**src/rtl/pipe_decode_ctrl.sv**
```systemverilog
`default_nettype none
// ============================================================================
// Module   : pipe_decode_ctrl
// Purpose  : ID-stage decoder and ID/EX control register with hazard/flush
//            bubbling, multi-cycle multiply freeze and performance counters.
// Revision : 1.0 - initial release
// ============================================================================
module pipe_decode_ctrl #(
  parameter int OP_LEN  = 4,
  parameter int EXE_LEN = 4,
  parameter int MUL_LAT = 3,
  parameter int CNT_W   = 16
) (
  input  logic               clk,
  input  logic               rst,
  input  logic [OP_LEN-1:0]  op_code,
  input  logic               op_valid,
  input  logic               hazard_detected,
  input  logic               flush,
  output logic               stall_front,
  output logic               ex_valid,
  output logic [EXE_LEN-1:0] ex_cmd,
  output logic [1:0]         ex_branch_cmd,
  output logic               ex_branch_en,
  output logic               ex_is_imm,
  output logic               ex_st_or_bne,
  output logic               ex_wb_en,
  output logic               ex_mem_r_en,
  output logic               ex_mem_w_en,
  output logic               ex_is_comp,
  output logic               ex_is_mul,
  output logic               ex_mov_en,
  output logic               ex_is_clr,
  output logic               ex_is_jump,
  output logic               mul_busy,
  output logic               illegal_op,
  output logic [CNT_W-1:0]   issued_cnt,
  output logic [CNT_W-1:0]   bubble_cnt
);

  localparam logic [3:0] OP_NOP  = 4'd0;
  localparam logic [3:0] OP_ADD  = 4'd1;
  localparam logic [3:0] OP_SUB  = 4'd2;
  localparam logic [3:0] OP_AND  = 4'd3;
  localparam logic [3:0] OP_SLL  = 4'd4;
  localparam logic [3:0] OP_MUL  = 4'd5;
  localparam logic [3:0] OP_COMP = 4'd6;
  localparam logic [3:0] OP_ADDI = 4'd7;
  localparam logic [3:0] OP_MOV  = 4'd8;
  localparam logic [3:0] OP_CLR  = 4'd9;
  localparam logic [3:0] OP_LD   = 4'd10;
  localparam logic [3:0] OP_ST   = 4'd11;
  localparam logic [3:0] OP_BNE  = 4'd12;
  localparam logic [3:0] OP_JMP  = 4'd13;

  localparam logic [EXE_LEN-1:0] EXE_NOP = EXE_LEN'(0);
  localparam logic [EXE_LEN-1:0] EXE_ADD = EXE_LEN'(1);
  localparam logic [EXE_LEN-1:0] EXE_SUB = EXE_LEN'(2);
  localparam logic [EXE_LEN-1:0] EXE_AND = EXE_LEN'(3);
  localparam logic [EXE_LEN-1:0] EXE_SLL = EXE_LEN'(4);
  localparam logic [EXE_LEN-1:0] EXE_MUL = EXE_LEN'(5);

  localparam logic [3:0] MUL_WAIT_LOAD = 4'(MUL_LAT - 1);
  localparam bit         MUL_FREEZES   = (MUL_LAT > 1);

  typedef enum logic [0:0] {
    ST_RUN      = 1'b0,
    ST_MUL_WAIT = 1'b1
  } state_t;

  typedef struct packed {
    logic               valid;
    logic [EXE_LEN-1:0] cmd;
    logic [1:0]         branch_cmd;
    logic               branch_en;
    logic               is_imm;
    logic               st_or_bne;
    logic               wb_en;
    logic               mem_r_en;
    logic               mem_w_en;
    logic               is_comp;
    logic               is_mul;
    logic               mov_en;
    logic               is_clr;
    logic               is_jump;
  } ctrl_t;

  state_t             state_q, state_d;
  logic [3:0]         mul_cnt_q, mul_cnt_d;
  ctrl_t              ex_q, ex_d;
  logic               illegal_op_q, illegal_op_d;
  logic [CNT_W-1:0]   issued_cnt_q, issued_cnt_d;
  logic [CNT_W-1:0]   bubble_cnt_q, bubble_cnt_d;

  ctrl_t              dec;
  logic               op_legal;

  // Opcodes above 13 or with any upper bit set fall outside the legal range.
  assign op_legal = (op_code <= OP_LEN'(13));

  always_comb begin
    dec       = '0;
    dec.valid = 1'b1;
    case (op_code[3:0])
      OP_NOP:  ;
      OP_ADD:  begin dec.cmd = EXE_ADD; dec.wb_en = 1'b1; end
      OP_SUB:  begin dec.cmd = EXE_SUB; dec.wb_en = 1'b1; end
      OP_AND:  begin dec.cmd = EXE_AND; dec.wb_en = 1'b1; end
      OP_SLL:  begin dec.cmd = EXE_SLL; dec.wb_en = 1'b1; end
      OP_MUL:  begin dec.cmd = EXE_MUL; dec.wb_en = 1'b1; dec.is_mul = 1'b1; end
      OP_COMP: begin dec.cmd = EXE_SUB; dec.wb_en = 1'b1; dec.is_comp = 1'b1; end
      OP_ADDI: begin dec.cmd = EXE_ADD; dec.wb_en = 1'b1; dec.is_imm = 1'b1; end
      OP_MOV:  begin dec.cmd = EXE_NOP; dec.is_imm = 1'b1; dec.mov_en = 1'b1; end
      OP_CLR:  begin dec.cmd = EXE_NOP; dec.is_clr = 1'b1; end
      OP_LD: begin
        dec.cmd       = EXE_ADD;
        dec.wb_en     = 1'b1;
        dec.is_imm    = 1'b1;
        dec.st_or_bne = 1'b1;
        dec.mem_r_en  = 1'b1;
      end
      OP_ST: begin
        dec.cmd       = EXE_ADD;
        dec.is_imm    = 1'b1;
        dec.mem_w_en  = 1'b1;
        dec.st_or_bne = 1'b1;
      end
      OP_BNE: begin
        dec.is_imm     = 1'b1;
        dec.branch_en  = 1'b1;
        dec.branch_cmd = 2'd1;
        dec.st_or_bne  = 1'b1;
      end
      OP_JMP: begin
        dec.is_imm     = 1'b1;
        dec.branch_en  = 1'b1;
        dec.branch_cmd = 2'd2;
        dec.is_jump    = 1'b1;
      end
      default: dec = '0;
    endcase
  end

  always_comb begin
    state_d      = state_q;
    mul_cnt_d    = mul_cnt_q;
    ex_d         = '0;
    illegal_op_d = 1'b0;
    issued_cnt_d = issued_cnt_q;
    bubble_cnt_d = bubble_cnt_q;

    if (state_q == ST_MUL_WAIT) begin
      // The multiply is older than any flush, so the wait always runs out.
      bubble_cnt_d = bubble_cnt_q + 1'b1;
      mul_cnt_d    = mul_cnt_q - 1'b1;
      if (mul_cnt_q == 4'd1) begin
        state_d = ST_RUN;
      end
    end else if (flush || hazard_detected) begin
      bubble_cnt_d = bubble_cnt_q + 1'b1;
    end else if (op_valid) begin
      if (!op_legal) begin
        illegal_op_d = 1'b1;
        bubble_cnt_d = bubble_cnt_q + 1'b1;
      end else begin
        ex_d         = dec;
        issued_cnt_d = issued_cnt_q + 1'b1;
        if (dec.is_mul && MUL_FREEZES) begin
          state_d   = ST_MUL_WAIT;
          mul_cnt_d = MUL_WAIT_LOAD;
        end
      end
    end
  end

  always_ff @(posedge clk) begin
    if (rst) begin
      state_q      <= ST_RUN;
      mul_cnt_q    <= '0;
      ex_q         <= '0;
      illegal_op_q <= 1'b0;
      issued_cnt_q <= '0;
      bubble_cnt_q <= '0;
    end else begin
      state_q      <= state_d;
      mul_cnt_q    <= mul_cnt_d;
      ex_q         <= ex_d;
      illegal_op_q <= illegal_op_d;
      issued_cnt_q <= issued_cnt_d;
      bubble_cnt_q <= bubble_cnt_d;
    end
  end

  assign mul_busy      = (state_q == ST_MUL_WAIT);
  assign stall_front   = mul_busy | (hazard_detected & ~flush);

  assign ex_valid      = ex_q.valid;
  assign ex_cmd        = ex_q.cmd;
  assign ex_branch_cmd = ex_q.branch_cmd;
  assign ex_branch_en  = ex_q.branch_en;
  assign ex_is_imm     = ex_q.is_imm;
  assign ex_st_or_bne  = ex_q.st_or_bne;
  assign ex_wb_en      = ex_q.wb_en;
  assign ex_mem_r_en   = ex_q.mem_r_en;
  assign ex_mem_w_en   = ex_q.mem_w_en;
  assign ex_is_comp    = ex_q.is_comp;
  assign ex_is_mul     = ex_q.is_mul;
  assign ex_mov_en     = ex_q.mov_en;
  assign ex_is_clr     = ex_q.is_clr;
  assign ex_is_jump    = ex_q.is_jump;
  assign illegal_op    = illegal_op_q;
  assign issued_cnt    = issued_cnt_q;
  assign bubble_cnt    = bubble_cnt_q;

endmodule
`default_nettype wire

```
**config.mk**
```make
export PLATFORM = ihp-sg13g2
export DESIGN_NAME = pipe_decode_ctrl
export DESIGN_NICKNAME = d
export VERILOG_FILES = /design/src/rtl/pipe_decode_ctrl.sv
export SDC_FILE = /design/constraint.sdc
export NUM_CORES = 1
export LEC_CHECK = 0
export BUFFER_PORTS_ARGS = -buffer_cell sg13g2_buf_4
export CAP_MARGIN = 10
export CORE_ASPECT_RATIO = 1.4
export CORE_MARGIN = 17
export CORE_UTILIZATION = 51
export CTS_CLUSTER_DIAMETER = 120
export DETAILED_ROUTE_END_ITERATION = 16
export PLACE_DENSITY = 0.77
export SETUP_SLACK_MARGIN = 0.1
export SYNTH_ARGS = -nofsm -noshare
export SYNTH_HDL_FRONTEND = slang
export SYNTH_SLANG_ARGS = --single-unit
```
**constraint.sdc**
```tcl
create_clock -name clk -period 1.3 [get_ports clk]
set_input_delay 0.195 -clock clk [delete_from_list [all_inputs] [get_ports clk]]
set_output_delay 0.195 -clock clk [all_outputs]
set_load 0.01 [all_outputs]
```
== After elaboration in Yosys (flattened, before gate mapping) ==
Index checks and enable logic that the tools add are counted.
Operators by class
  add/sub/neg operators: 3
  magnitude comparators: 1
  eq/ne operators: 16
  muxes and demuxes: 29
  bitwise logic cells: 7
  reductions and logical operators: 17
Operator list (count)
  2-to-1 mux 16 bit: 4
  adder 16 x 1 -> 16 bit (second input constant): 2
  equality test 4 bit (second input constant): 6
  2-to-1 mux 4 bit: 5
  2-to-1 mux 1 bit: 18
  equality test 4 x 3 -> 1 bit (second input constant): 4
  one-hot mux 3 bit (5 select lines): 1
  OR reduction 14 bit: 1
  equality test 4 x 1 -> 1 bit (second input constant): 2
  equality test 4 x 2 -> 1 bit (second input constant): 2
  AND reduction 4 bit: 2
  OR reduction 4 bit: 2
  OR reduction 8 bit: 1
  one-hot mux 3 bit (2 select lines): 1
  nonzero test 2 bit: 3
  OR reduction 6 bit: 1
  NOT 1 bit: 5
  OR reduction 5 bit: 1
  less-or-equal comparator 4 bit (second input constant): 1
  logical NOT 4 bit: 1
  subtractor 4 x 1 -> 4 bit (second input constant): 1
  inequality test 3 x 2 -> 1 bit (second input constant): 1
  nonzero test 3 bit: 1
  OR reduction 3 bit: 1
  6 further kinds: 6
Word-level totals
  bits in registers: 56
  input port bits: 9
  output and inout bits: 53
  logic and storage cells: 92

== Depth between registers and ports, before layout ==
Gate-level depths: netlist of the first run.
  depth in word-level cells: 7
  gate-level depth with buffers: 7
  gate-level depth less buffers: 6

== Least setup slack after synthesis of the first run ==
No wires, ideal clock.
  path type: register -> register
  from: register state_q, in the netlist mul_busy
  to: register issued_cnt_q[15], in the netlist issued_cnt[15]
  setup time: 126 ps
  arrival time: 1040 ps
  data required time: 1174 ps
  setup slack: 134 ps
  stages on the path, launching flop included: 8
  buffers on the path: 3
  clock period less this slack: 1166 ps
  cell sequence: dfrbpq_1 -> buf_8 -> nor3_2 -> nand4_1 -> buf_2 -> buf_4 -> or3_1 -> a21oi_1
Between the ends
  cells in the longest elaborated chain, start to end: 2
Ends and longest elaborated chain
  from (decl): line 88  | state_t state_q, state_d;
  from (signal assigned): line 185  | state_q <= state_d;
  NOT 1 bit (no line)
  AND reduction 4 bit (no line)
  to (signal assigned): line 189  | issued_cnt_q <= issued_cnt_d;
  to (decl): line 92  | logic [CNT_W-1:0] issued_cnt_q, issued_cnt_d;
Every way passes these cells.
A chain may end at the register's enable or synchronous reset.

== Final worst setup path of the first run ==
  from: register state_q, in the netlist mul_busy
  to: register bubble_cnt_q[1], in the netlist bubble_cnt[1]
Between the ends
  cells in the longest elaborated chain, start to end: 2
  elaborated cells on any way between the ends: 4
  classes of those cells: 1 x eq/ne; 1 x mux; 2 x reduce/logical
Ends and longest elaborated chain
  inequality test 3 x 2 -> 1 bit (no line) / nonzero test 3 bit (equally long branches)
  AND reduction 2 bit (no line)
  to (signal assigned): line 190  | bubble_cnt_q <= bubble_cnt_d;
  to (decl): line 93  | logic [CNT_W-1:0] bubble_cnt_q, bubble_cnt_d;
Several ways; a longest one is shown, not always the timed one.

==> results.json, run 1 <==
{
  "multi_input_area_um2": 2080,
  "synth_comb_area_leader": "simple AND/OR/NAND/NOR gates",
  "p_leak_uw": 0.220,
  "placed_cell_area_um2": 6330,
  "place.gp.congestion": 0.486,
  "utilization_pct": 68.6,
  "rsz0062_at_grt": "true",
  "grt_pass1_wl_mm": 14.5,
  "seq_area_frac_synth_pct": 53.0,
  "coreArea_um2": 9530,
  "syn-cell-area_um2": 5080,
  "r2r_start": "mul_busy$_SDFF_PP0_",
  "dieHeight_um": 152,
  "drv_cap": 0,
  "fanout_violations": 0,
  "critPathArrivalTime_ps": 1240,
  "antennaDiodeCount": 0,
  "antenna_found_initial": 0,
  "ios": 62,
  "drc_errors": 0,
  "min_path_type": "input port to flop",
  "drt_iter0_drc": 183,
  "r2r_end": "bubble_cnt[1]$_SDFFE_PP0P_",
  "grt_usage_pct": 7.01,
  "worst_slew_pin_slew_ps": 212,
  "die_area_um2": 18000,
  "wl_per_cell_um": 20.7,
  "setup_viol": 0,
  "regArea_um2": 2690,
  "placed_cells": 413,
  "synth.distinct_cells": 34,
  "drtAntennaViolNets": 0,
  "grt_pass1_vias": 2225,
  "cts_tree": "built",
  "dp_hpwl_mm": 7.09,
  "htree_levels": 3,
  "vias": 2336,
  "synth_compound_area_share_pct": 9.99,
  "cp-start-kind": "flop",
  "clock_latency_ps": 230,
  "cts_buffer_depth": 2,
  "layout.nets": 439,
  "clk_pin_slew_worst_paths_ps": 50,
  "outcome": "finished clean",
  "drt-pass1-iter-count": 4,
  "start_util_pct": 53.4,
  "cts_root_buf": "buf_4",
  "instances_no_fill": 429,
  "final_hold_viol_count": 0,
  "fin_skew_ps": 5.58,
  "synth-xor-area-share_pct": 1.43,
  "final_max_slew_viol_count": 0,
  "routed_wl_mm": 8.89,
  "critPathRequiredTime_ps": 1410,
  "hp-start": "op_code[0]",
  "port_buffers": 60,
  "path_max_fanout": 6,
  "min_path_cells": 2,
  "routed_via_density": 5.45,
  "ir_drop_uv": 5510,
  "rr_worst_depth": 8,
  "cts_sinks": 55,
  "cp-end-kind": "flop",
  "syn_area_per_cell_um2": 17.5,
  "relSlewSlack_pct": 91.5,
  "fmax_ghz": 0.883,
  "cts_made_buffers": 9,
  "syn_inst": 290,
  "die_w_um": 118,
  "overflow": 0,
  "finalCritPeriodShare_pct": 87.1,
  "hold_path_end": "ex_mov_en$_SDFF_PP0_",
  "grt_max_degree": 9,
  "synth_seq_cells": 55,
  "muxShareOfSynthArea_pct": 2.86,
  "fin_area_um2": 6540,
  "num_tap_cells": 0,
  "power_density_nw_per_um2": 469,
  "r2r_slack_ps": 170,
  "min_period_ps": 1130,
  "ys_warn_count": 1,
  "drive_above_1_share_pct": 18.9,
  "areaGrowthSynthToFinish_pct": 28.6,
  "n_fill_cell": 476,
  "synth-simple-area-share_pct": 26.3,
  "fin_tns_setup_ps": 0,
  "critPathKind": "flop to flop",
  "row_count": 30,
  "postCtsHoldBufs": 0
}
==> metrics by stage <==
step / hold WS (ps) / setup WS [ps] / total power, uW
floorplan: 287 / 134 / 2440
global placement: 305 / 31.1 / 2490
detailed placement: 308 / 13.2 / 2490
CTS: 119 / 106 / 3080
global route: 112 / 73.8 / 3170
finish: 130 / 168 / 3060
==> worst max-delay path by stage <==
stage / start / end / slack, ps
final: mul_busy$_SDFF_PP0_ / bubble_cnt[1]$_SDFFE_PP0P_ / 170
after global routing: mul_busy$_SDFF_PP0_ / bubble_cnt[1]$_SDFFE_PP0P_ / 70
after CTS: mul_busy$_SDFF_PP0_ / issued_cnt[6]$_SDFFE_PP0P_ / 110
after detailed placement: flush / issued_cnt[6]$_SDFFE_PP0P_ / 10
after global placement: flush / issued_cnt[12]$_SDFFE_PP0P_ / 30
after floorplan: mul_busy$_SDFF_PP0_ / issued_cnt[15]$_SDFFE_PP0P_ / 130
==> layer usage <==
metal	share of wire (%)	routed length (um)	global-route usage (%)
Metal2	59	5270	19.8
Metal5	0	0	0
Metal4	2.4	215	0
Metal3	38	3410	9.40
==> worst max-delay path: stages, from the launching register on <==
cell      delay, ps
dfrbpq_1        200
nor3_2          160
buf_1           110
buf_1            70
buf_1           110
a21oi_2         100
buf_1           110
xnor2_1         100
nor2_1           50
==> kinds of logic (layout without fill, tap and decap cells) <==
logic type,count (synthesis),in the layout
simple gates,132,132
other cells,2,56
mux,8,8
compound gates,54,54
flops,55,55
xor+xnor,5,5
buf+inv,34,119
==> cell usage in the layout (no fill, tap or decap), drive strengths merged <==
master and count:
a21o 2, a21oi 27, a221oi 1, and2 6, and3 7, and4 6, buf 103, dfrbpq 55
inv 16, mux2 8, nand2 11, nand2b 7, nand3 8, nand3b 7, nand4 16, nor2 18
nor2b 10, nor3 15, nor4 4, o21ai 24, or2 2, or3 15, tiehi 55, tielo 1
xnor2 4, xor2 1
==> cells in the mapped netlist <==
cell type  count  share of area [%]
o21ai_1       24                4.3
nand2_1       10                1.4
xor2_1         1               0.29
nand3b_1       7                1.7
nand2b_1       6                1.1
mux2_1         8                2.9
nor4_1         4               0.86
nor2_1        18                2.6
nor3_2         1               0.32
inv_4          1               0.21
buf_4          3               0.86
buf_1         11                1.6
nand3_1        8                1.4
inv_1         14                1.5
nor2b_1       10                1.8
tiehi          1               0.14
or3_1         15                3.7
nand2b_2       1               0.29
dfrbpq_1      55                 53
a221oi_1       1               0.29
nand4_1       16                3.4
tielo          1               0.14
a21oi_2        1               0.29
buf_2          1               0.18
a21o_1         2               0.50
and2_1         6                1.1
and3_1         7                1.7
buf_8          4                1.9
xnor2_1        4                1.1
or2_1          2               0.36
nand2_2        1               0.21
and4_1         6                1.7
a21oi_1       26                4.6
nor3_1        14                2.5
==> cell type report <==
cell class	instances	share of cell area, %
multi-input cells	199	31.8
clock buffers	9	2.00
clock inverters	1	0.0833
repair buffers	94	17.4
tie cells	56	6.22
inverters	15	1.33
flip-flops and latches	55	41.2
==> flip-flops by register name (all words and copies together), names as in the netlist <==
signal	count
ex_branch_en	1
ex_mov_en	1
ex_st_or_bne	1
ex_is_mul	1
ex_mem_r_en	1
ex_branch_cmd	2
ex_is_clr	1
bubble_cnt	16
ex_wb_en	1
ex_is_jump	1
ex_mem_w_en	1
ex_is_comp	1
ex_cmd	3
mul_cnt_q	4
ex_is_imm	1
mul_busy	1
issued_cnt	16
illegal_op	1
ex_valid	1
==> power breakdown <==
group / switching (uW) / total [uW] / internal, uW
combinational: 96.9 / 156 / 59.5
sequential: 9.30 / 2310 / 2300
clock: 341 / 599 / 258
==> repair_timing <==
item | CTS | global route
endpoints found under the setup margin | 2 | 23
pin swaps | 1 | 4
setup buffers | 4 | 2
cloned | 0 | 0
resized for setup | 0 | 5
Power figures use the tool's default switching activity.
==> run 2: changes to the inputs <==
--- a/config.mk
+++ b/config.mk
@@ -12,6 +12,7 @@
 export CORE_UTILIZATION = 51
 export CTS_CLUSTER_DIAMETER = 120
 export DETAILED_ROUTE_END_ITERATION = 16
+export MAX_ROUTING_LAYER = Metal4
 export PLACE_DENSITY = 0.77
 export SETUP_SLACK_MARGIN = 0.1
 export SYNTH_ARGS = -nofsm -noshare
==> run 2 against run 1 <==
Net effect: clock-buffer cell count stayed put; total power hardly changed; die area stayed put; sequential power hardly changed; register-to-register slack hardly changed; sequential cell count stayed put; clock power hardly changed; global-route usage is 2.7 points higher; utilization stayed put.
==> results.json, run 2 (synthesis gave the netlist of run 1 again) <==
{
  "fmax_ghz": 0.887,
  "final_cell_mix": "buf_4, dfrbpq_1, tiehi",
  "max_stage_delay_ps": 200,
  "wl_metal4_um": 238,
  "cts_made_buffers": 9,
  "r2r_slack_ps": 170,
  "drtAntennaViolNets": 0,
  "routed_wl_mm": 8.90,
  "final_common_cell": "buf_4",
  "drt-pass1-iter-count": 4,
  "vias": 2343,
  "final_max_slew_viol_count": 0,
  "path_max_fanout": 6,
  "port_buffers": 60,
  "cts_buffer_depth": 2,
  "drt_iter0_drc": 191,
  "ir_drop_uv": 5500,
  "instances_no_fill": 429,
  "critPathRequiredTime_ps": 1410,
  "cts_tree": "built",
  "place.gp.congestion": 0.600,
  "dp_hpwl_mm": 7.09,
  "wl_per_cell_um": 20.7,
  "layout.nets": 439,
  "crit_path_cell_trace": "nor3_2, buf_1, buf_1, buf_1, a21oi_2, buf_1, xnor2_1, nor2_1",
  "finalCritPeriodShare_pct": 86.7,
  "worst_hold_slack_ps": 130,
  "grt_max_degree": 9,
  "start_util_pct": 53.4,
  "num_tap_cells": 0,
  "cts_sinks": 55,
  "power_uw": 3070,
  "placed_cells": 413,
  "cp-start-kind": "flop",
  "wl_metal2_mm": 5.29,
  "critPathArrivalTime_ps": 1240,
  "outcome": "finished clean",
  "overflow": 0,
  "fanout_violations": 0,
  "coreArea_um2": 9530,
  "min_path_type": "input port to flop",
  "grt_usage_pct": 9.72,
  "rsz0062_at_grt": "true",
  "final_hold_viol_count": 0,
  "setup_ws_ps": 172,
  "min_period_ps": 1130,
  "fin_skew_ps": 3.73,
  "clk_pin_slew_worst_paths_ps": 50,
  "cts_root_buf": "buf_4",
  "p_leak_uw": 0.220,
  "pre_cts_ws_ps": 13.2,
  "die_area_um2": 18000,
  "postCtsHoldBufs": 0,
  "fin_tns_setup_ps": 0,
  "critPathMostFrequentCell": "buf_1",
  "drc_errors": 0,
  "critPathKind": "flop to flop",
  "antennaDiodeCount": 0,
  "antenna_found_initial": 0,
  "die_w_um": 118,
  "areaGrowthSynthToFinish_pct": 28.6,
  "drv_cap": 0,
  "power_density_nw_per_um2": 469,
  "clock_latency_ps": 230,
  "worst_slew_pin_slew_ps": 215,
  "drive_above_1_share_pct": 18.9,
  "htree_levels": 3,
  "ios": 62,
  "row_count": 30,
  "dr_wl_metal3_mm": 3.36,
  "cp-end-kind": "flop",
  "grt_pass1_vias": 2244,
  "routed_via_density": 5.46,
  "dieHeight_um": 152,
  "grt_pass1_wl_mm": 14.5,
  "relSlewSlack_pct": 91.4,
  "cp_slowest_cell": "dfrbpq_1",
  "setup_viol": 0
}
[run 2: cell counts in the layout (fill, tap and decap cells not counted)]
Identical to the previous run, type by type.
[run 2: critical path: cells and delay by family (launching register included)]
kind	cells	cell delay [ps]
buffers and inverters	4	400
AND/OR/NAND/NOR	2	210
flip-flops	1	200
AO/OA/AOI/OAI	1	100
XOR/XNOR	1	100
[run 2: worst paths after layout]
kind	from	end	cells past startpoint
min reg2reg	mul_cnt_q[3]$_SDFFE_PP0P_	mul_cnt_q[3]$_SDFFE_PP0P_	2
max reg2reg	mul_busy$_SDFF_PP0_	bubble_cnt[1]$_SDFFE_PP0P_	8
min	op_code[0]	ex_mov_en$_SDFF_PP0_	2
max	mul_busy$_SDFF_PP0_	bubble_cnt[1]$_SDFFE_PP0P_	8
[run 2: layer usage]
| metal | part of all wire (%) | GRT usage [%] | up-vias |
|---|---|---|---|
| Metal2 | 59 | 20.0 | 1010 |
| Metal5 | 0 | - | - |
| Metal1 | - | - | 1286 |
| Metal3 | 38 | 9.28 | 47 |
| Metal4 | 2.7 | 0 | 0 |
[run 2: per-stage QoR]
step | area [um2] | util [%]
finish | 6540 | 68.6
global route | 6540 | 68.6
CTS | 6500 | 68.2
detailed placement | 6330 | 66.5
global placement | 6330 | 66.5
floorplan | 5480 | -
[run 2: what timing repair did]
item / in CTS / in global routing
setup buffers: 4 / 2
gates cloned: 0 / 0
hold endpoints to repair: 0 / 0
endpoints found under the setup margin: 2 / 22
pin swaps: 1 / 4
resized for setup: 0 / 5
[run 2: layout make-up]
class,count,area (um2)
timing repair buffer,94,1140
tie,56,406
fill,476,2990
sequential,55,2690
multi-input combinational,199,2080
clock inverter,1,5.44
inverter,15,87.1
clock buffer,9,131
[run 2: where the power goes]
group | internal [uW] | switching (uW) | total [uW]
clock | 258 | 344 | 602
sequential | 2300 | 9.38 | 2310
combinational | 59.5 | 96.7 | 156
total | 2610 | 450 | 3070
==> run 3: changes to the inputs <==
==> constraint.sdc (replaced) <==
create_clock -name clk -period 1.3 [get_ports clk]
set_input_delay 0.065 -clock clk [delete_from_list [all_inputs] [get_ports clk]]
set_output_delay 0.065 -clock clk [all_outputs]
set_load 0.01 [all_outputs]
==> run 3 against run 2 <==
Net effect: critical path depth down 4; combinational power grew 3%; non-clock buffer count is 3 higher; wire length up 3.5%; die area stayed put; highest routed layer unchanged; critical endpoint is now bubble_cnt[10]$_SDFFE_PP0P_; first-iteration DRC count grew 39%; hold slack got worse by 88 ps; sequential power about the same; sequential share of layout area decreased by 0.22 points; via count rose by 0.94%; design area increased by 0.61%; total power hardly changed.
==> results.json, run 3 (synthesis gave the netlist of run 1 again) <==
{
  "outcome": "finished clean",
  "placed_cells": 413,
  "use_metal2_pct": 21.3,
  "pre_cts_ws_ps": 146,
  "routed_wl_mm": 9.21,
  "cts_made_buffers": 9,
  "ios": 62,
  "fmax_ghz": 0.889,
  "critPathRequiredTime_ps": 1420,
  "antennaDiodeCount": 0,
  "final_hold_viol_count": 0,
  "drt_iter0_drc": 265,
  "dr_wl_metal3_mm": 3.43,
  "wl_metal2_mm": 5.61,
  "relSlewSlack_pct": 91.1,
  "dp_hpwl_mm": 7.31,
  "cts_sinks": 55,
  "htree_levels": 3,
  "rsz0062_at_grt": "false",
  "dieHeight_um": 152,
  "drtAntennaViolNets": 0,
  "crit_buf_inv": 0,
  "grt_pass1_vias": 2304,
  "vias": 2365,
  "max_stage_delay_ps": 240,
  "worst_hold_slack_ps": 42.0,
  "die_w_um": 118,
  "coreArea_um2": 9530,
  "grt_max_degree": 9,
  "grt_busiest_layer": "Metal2",
  "fin_area_um2": 6580,
  "areaGrowthSynthToFinish_pct": 29.3,
  "fin_skew_ps": 6.85,
  "num_tap_cells": 0,
  "routed_via_density": 5.47,
  "grt_usage_pct": 10.1,
  "critPathTopFamily": "simple AND/OR/NAND/NOR gates",
  "placed_cell_area_um2": 6330,
  "final_cell_mix": "buf_4, tiehi, dfrbpq_1",
  "antenna_found_initial": 0,
  "ir_drop_uv": 5000,
  "p_leak_uw": 0.218,
  "crit_path_cell_trace": "and2_1, nand3_1, nor4_1, mux2_1",
  "cp_slowest_cell": "dfrbpq_1",
  "drive_above_1_share_pct": 18.8,
  "layout.nets": 442,
  "cts_buffer_depth": 2,
  "clock_latency_ps": 230,
  "drc_errors": 0,
  "wl_per_cell_um": 21.3,
  "r2r_slack_ps": 170,
  "start_util_pct": 53.4,
  "setup_viol": 0,
  "final_max_slew_viol_count": 0,
  "critPathArrivalTime_ps": 1240,
  "worst_slew_pin_slew_ps": 224,
  "fanout_violations": 0,
  "cp-end-kind": "flop",
  "metal4_usage_pct": 0.0256,
  "wl_metal4_um": 166,
  "clk_pin_slew_worst_paths_ps": 50,
  "grt_use_metal3_pct": 9.16,
  "cp-start-kind": "flop",
  "setup_ws_ps": 175,
  "cts_tree": "built",
  "critPathKind": "flop to flop",
  "overflow": 0,
  "die_area_um2": 18000,
  "min_path_type": "input port to flop",
  "place.gp.congestion": 0.603,
  "power_density_nw_per_um2": 466,
  "finalCritPeriodShare_pct": 86.6,
  "n_fill_cell": 493,
  "drv_cap": 0,
  "grt_pass1_wl_mm": 14.9,
  "final_common_cell": "buf_4",
  "path_max_fanout": 6,
  "drt-pass1-iter-count": 4,
  "fin_tns_setup_ps": 0,
  "min_period_ps": 1130,
  "row_count": 30,
  "port_buffers": 60,
  "cts_root_buf": "buf_4",
  "instances_no_fill": 432
}
[run 3: cell types whose count changed in the layout (fill, tap and decap cells not counted)]
cell / before / now
buf_1: 30 / 32
buf_2: 2 / 1
dfrbpq_1: 55 / 54
dfrbpq_2: 0 / 1
dlygate4sd3_1: 0 / 2
[run 3: where the power goes]
group | total [uW] | internal (uW) | switching (uW)
Sequential | 2310 | 2300 | 8.72
Clock | 597 | 258 | 339
Combinational | 160 | 61.3 | 98.4
[run 3: tightest hold or removal path, stage by stage]
cell	delay, ps
buf_4	70
nand2_1	60
nor3_1	40
[run 3: final timing paths]
kind,start,endpoint,cells after the start
setup / recovery,bubble_cnt[1]$_SDFFE_PP0P_,bubble_cnt[10]$_SDFFE_PP0P_,4
setup reg to reg,bubble_cnt[1]$_SDFFE_PP0P_,bubble_cnt[10]$_SDFFE_PP0P_,4
hold reg to reg,mul_cnt_q[3]$_SDFFE_PP0P_,mul_cnt_q[3]$_SDFFE_PP0P_,2
hold / removal,op_valid,illegal_op$_SDFF_PP0_,3
[run 3: per-layer routing]
metal   vias up  part of all wire [%]
Metal4        0                   1.8
Metal3       34                    37
Metal1     1293                     -
Metal5        -                     0
Metal2     1038                    61
[run 3: layout make-up]
cell class	count	area (um2)	area share, %
Tie cell	56	406	6.18
Inverter	15	87.1	1.32
Multi-Input combinational cell	199	2080	31.6
Sequential cell	55	2700	41.0
Clock inverter	1	5.44	0.0828
Timing Repair Buffer	97	1170	17.9
Clock buffer	9	131	1.99
[run 3: timing repair]
action,CTS,global route
setup buffers,0,7
resized for setup,0,8
hold buffers,1,1
hold endpoints to repair,1,1
setup endpoints to repair,0,21
[run 3: stage by stage]
step | util, % | power (uW)
floorplan | - | 2440
finish | 69.0 | 3060
global placement | 66.4 | 2490
detailed placement | 66.4 | 2490
CTS | 68.0 | 3090
global route | 69.0 | 3170
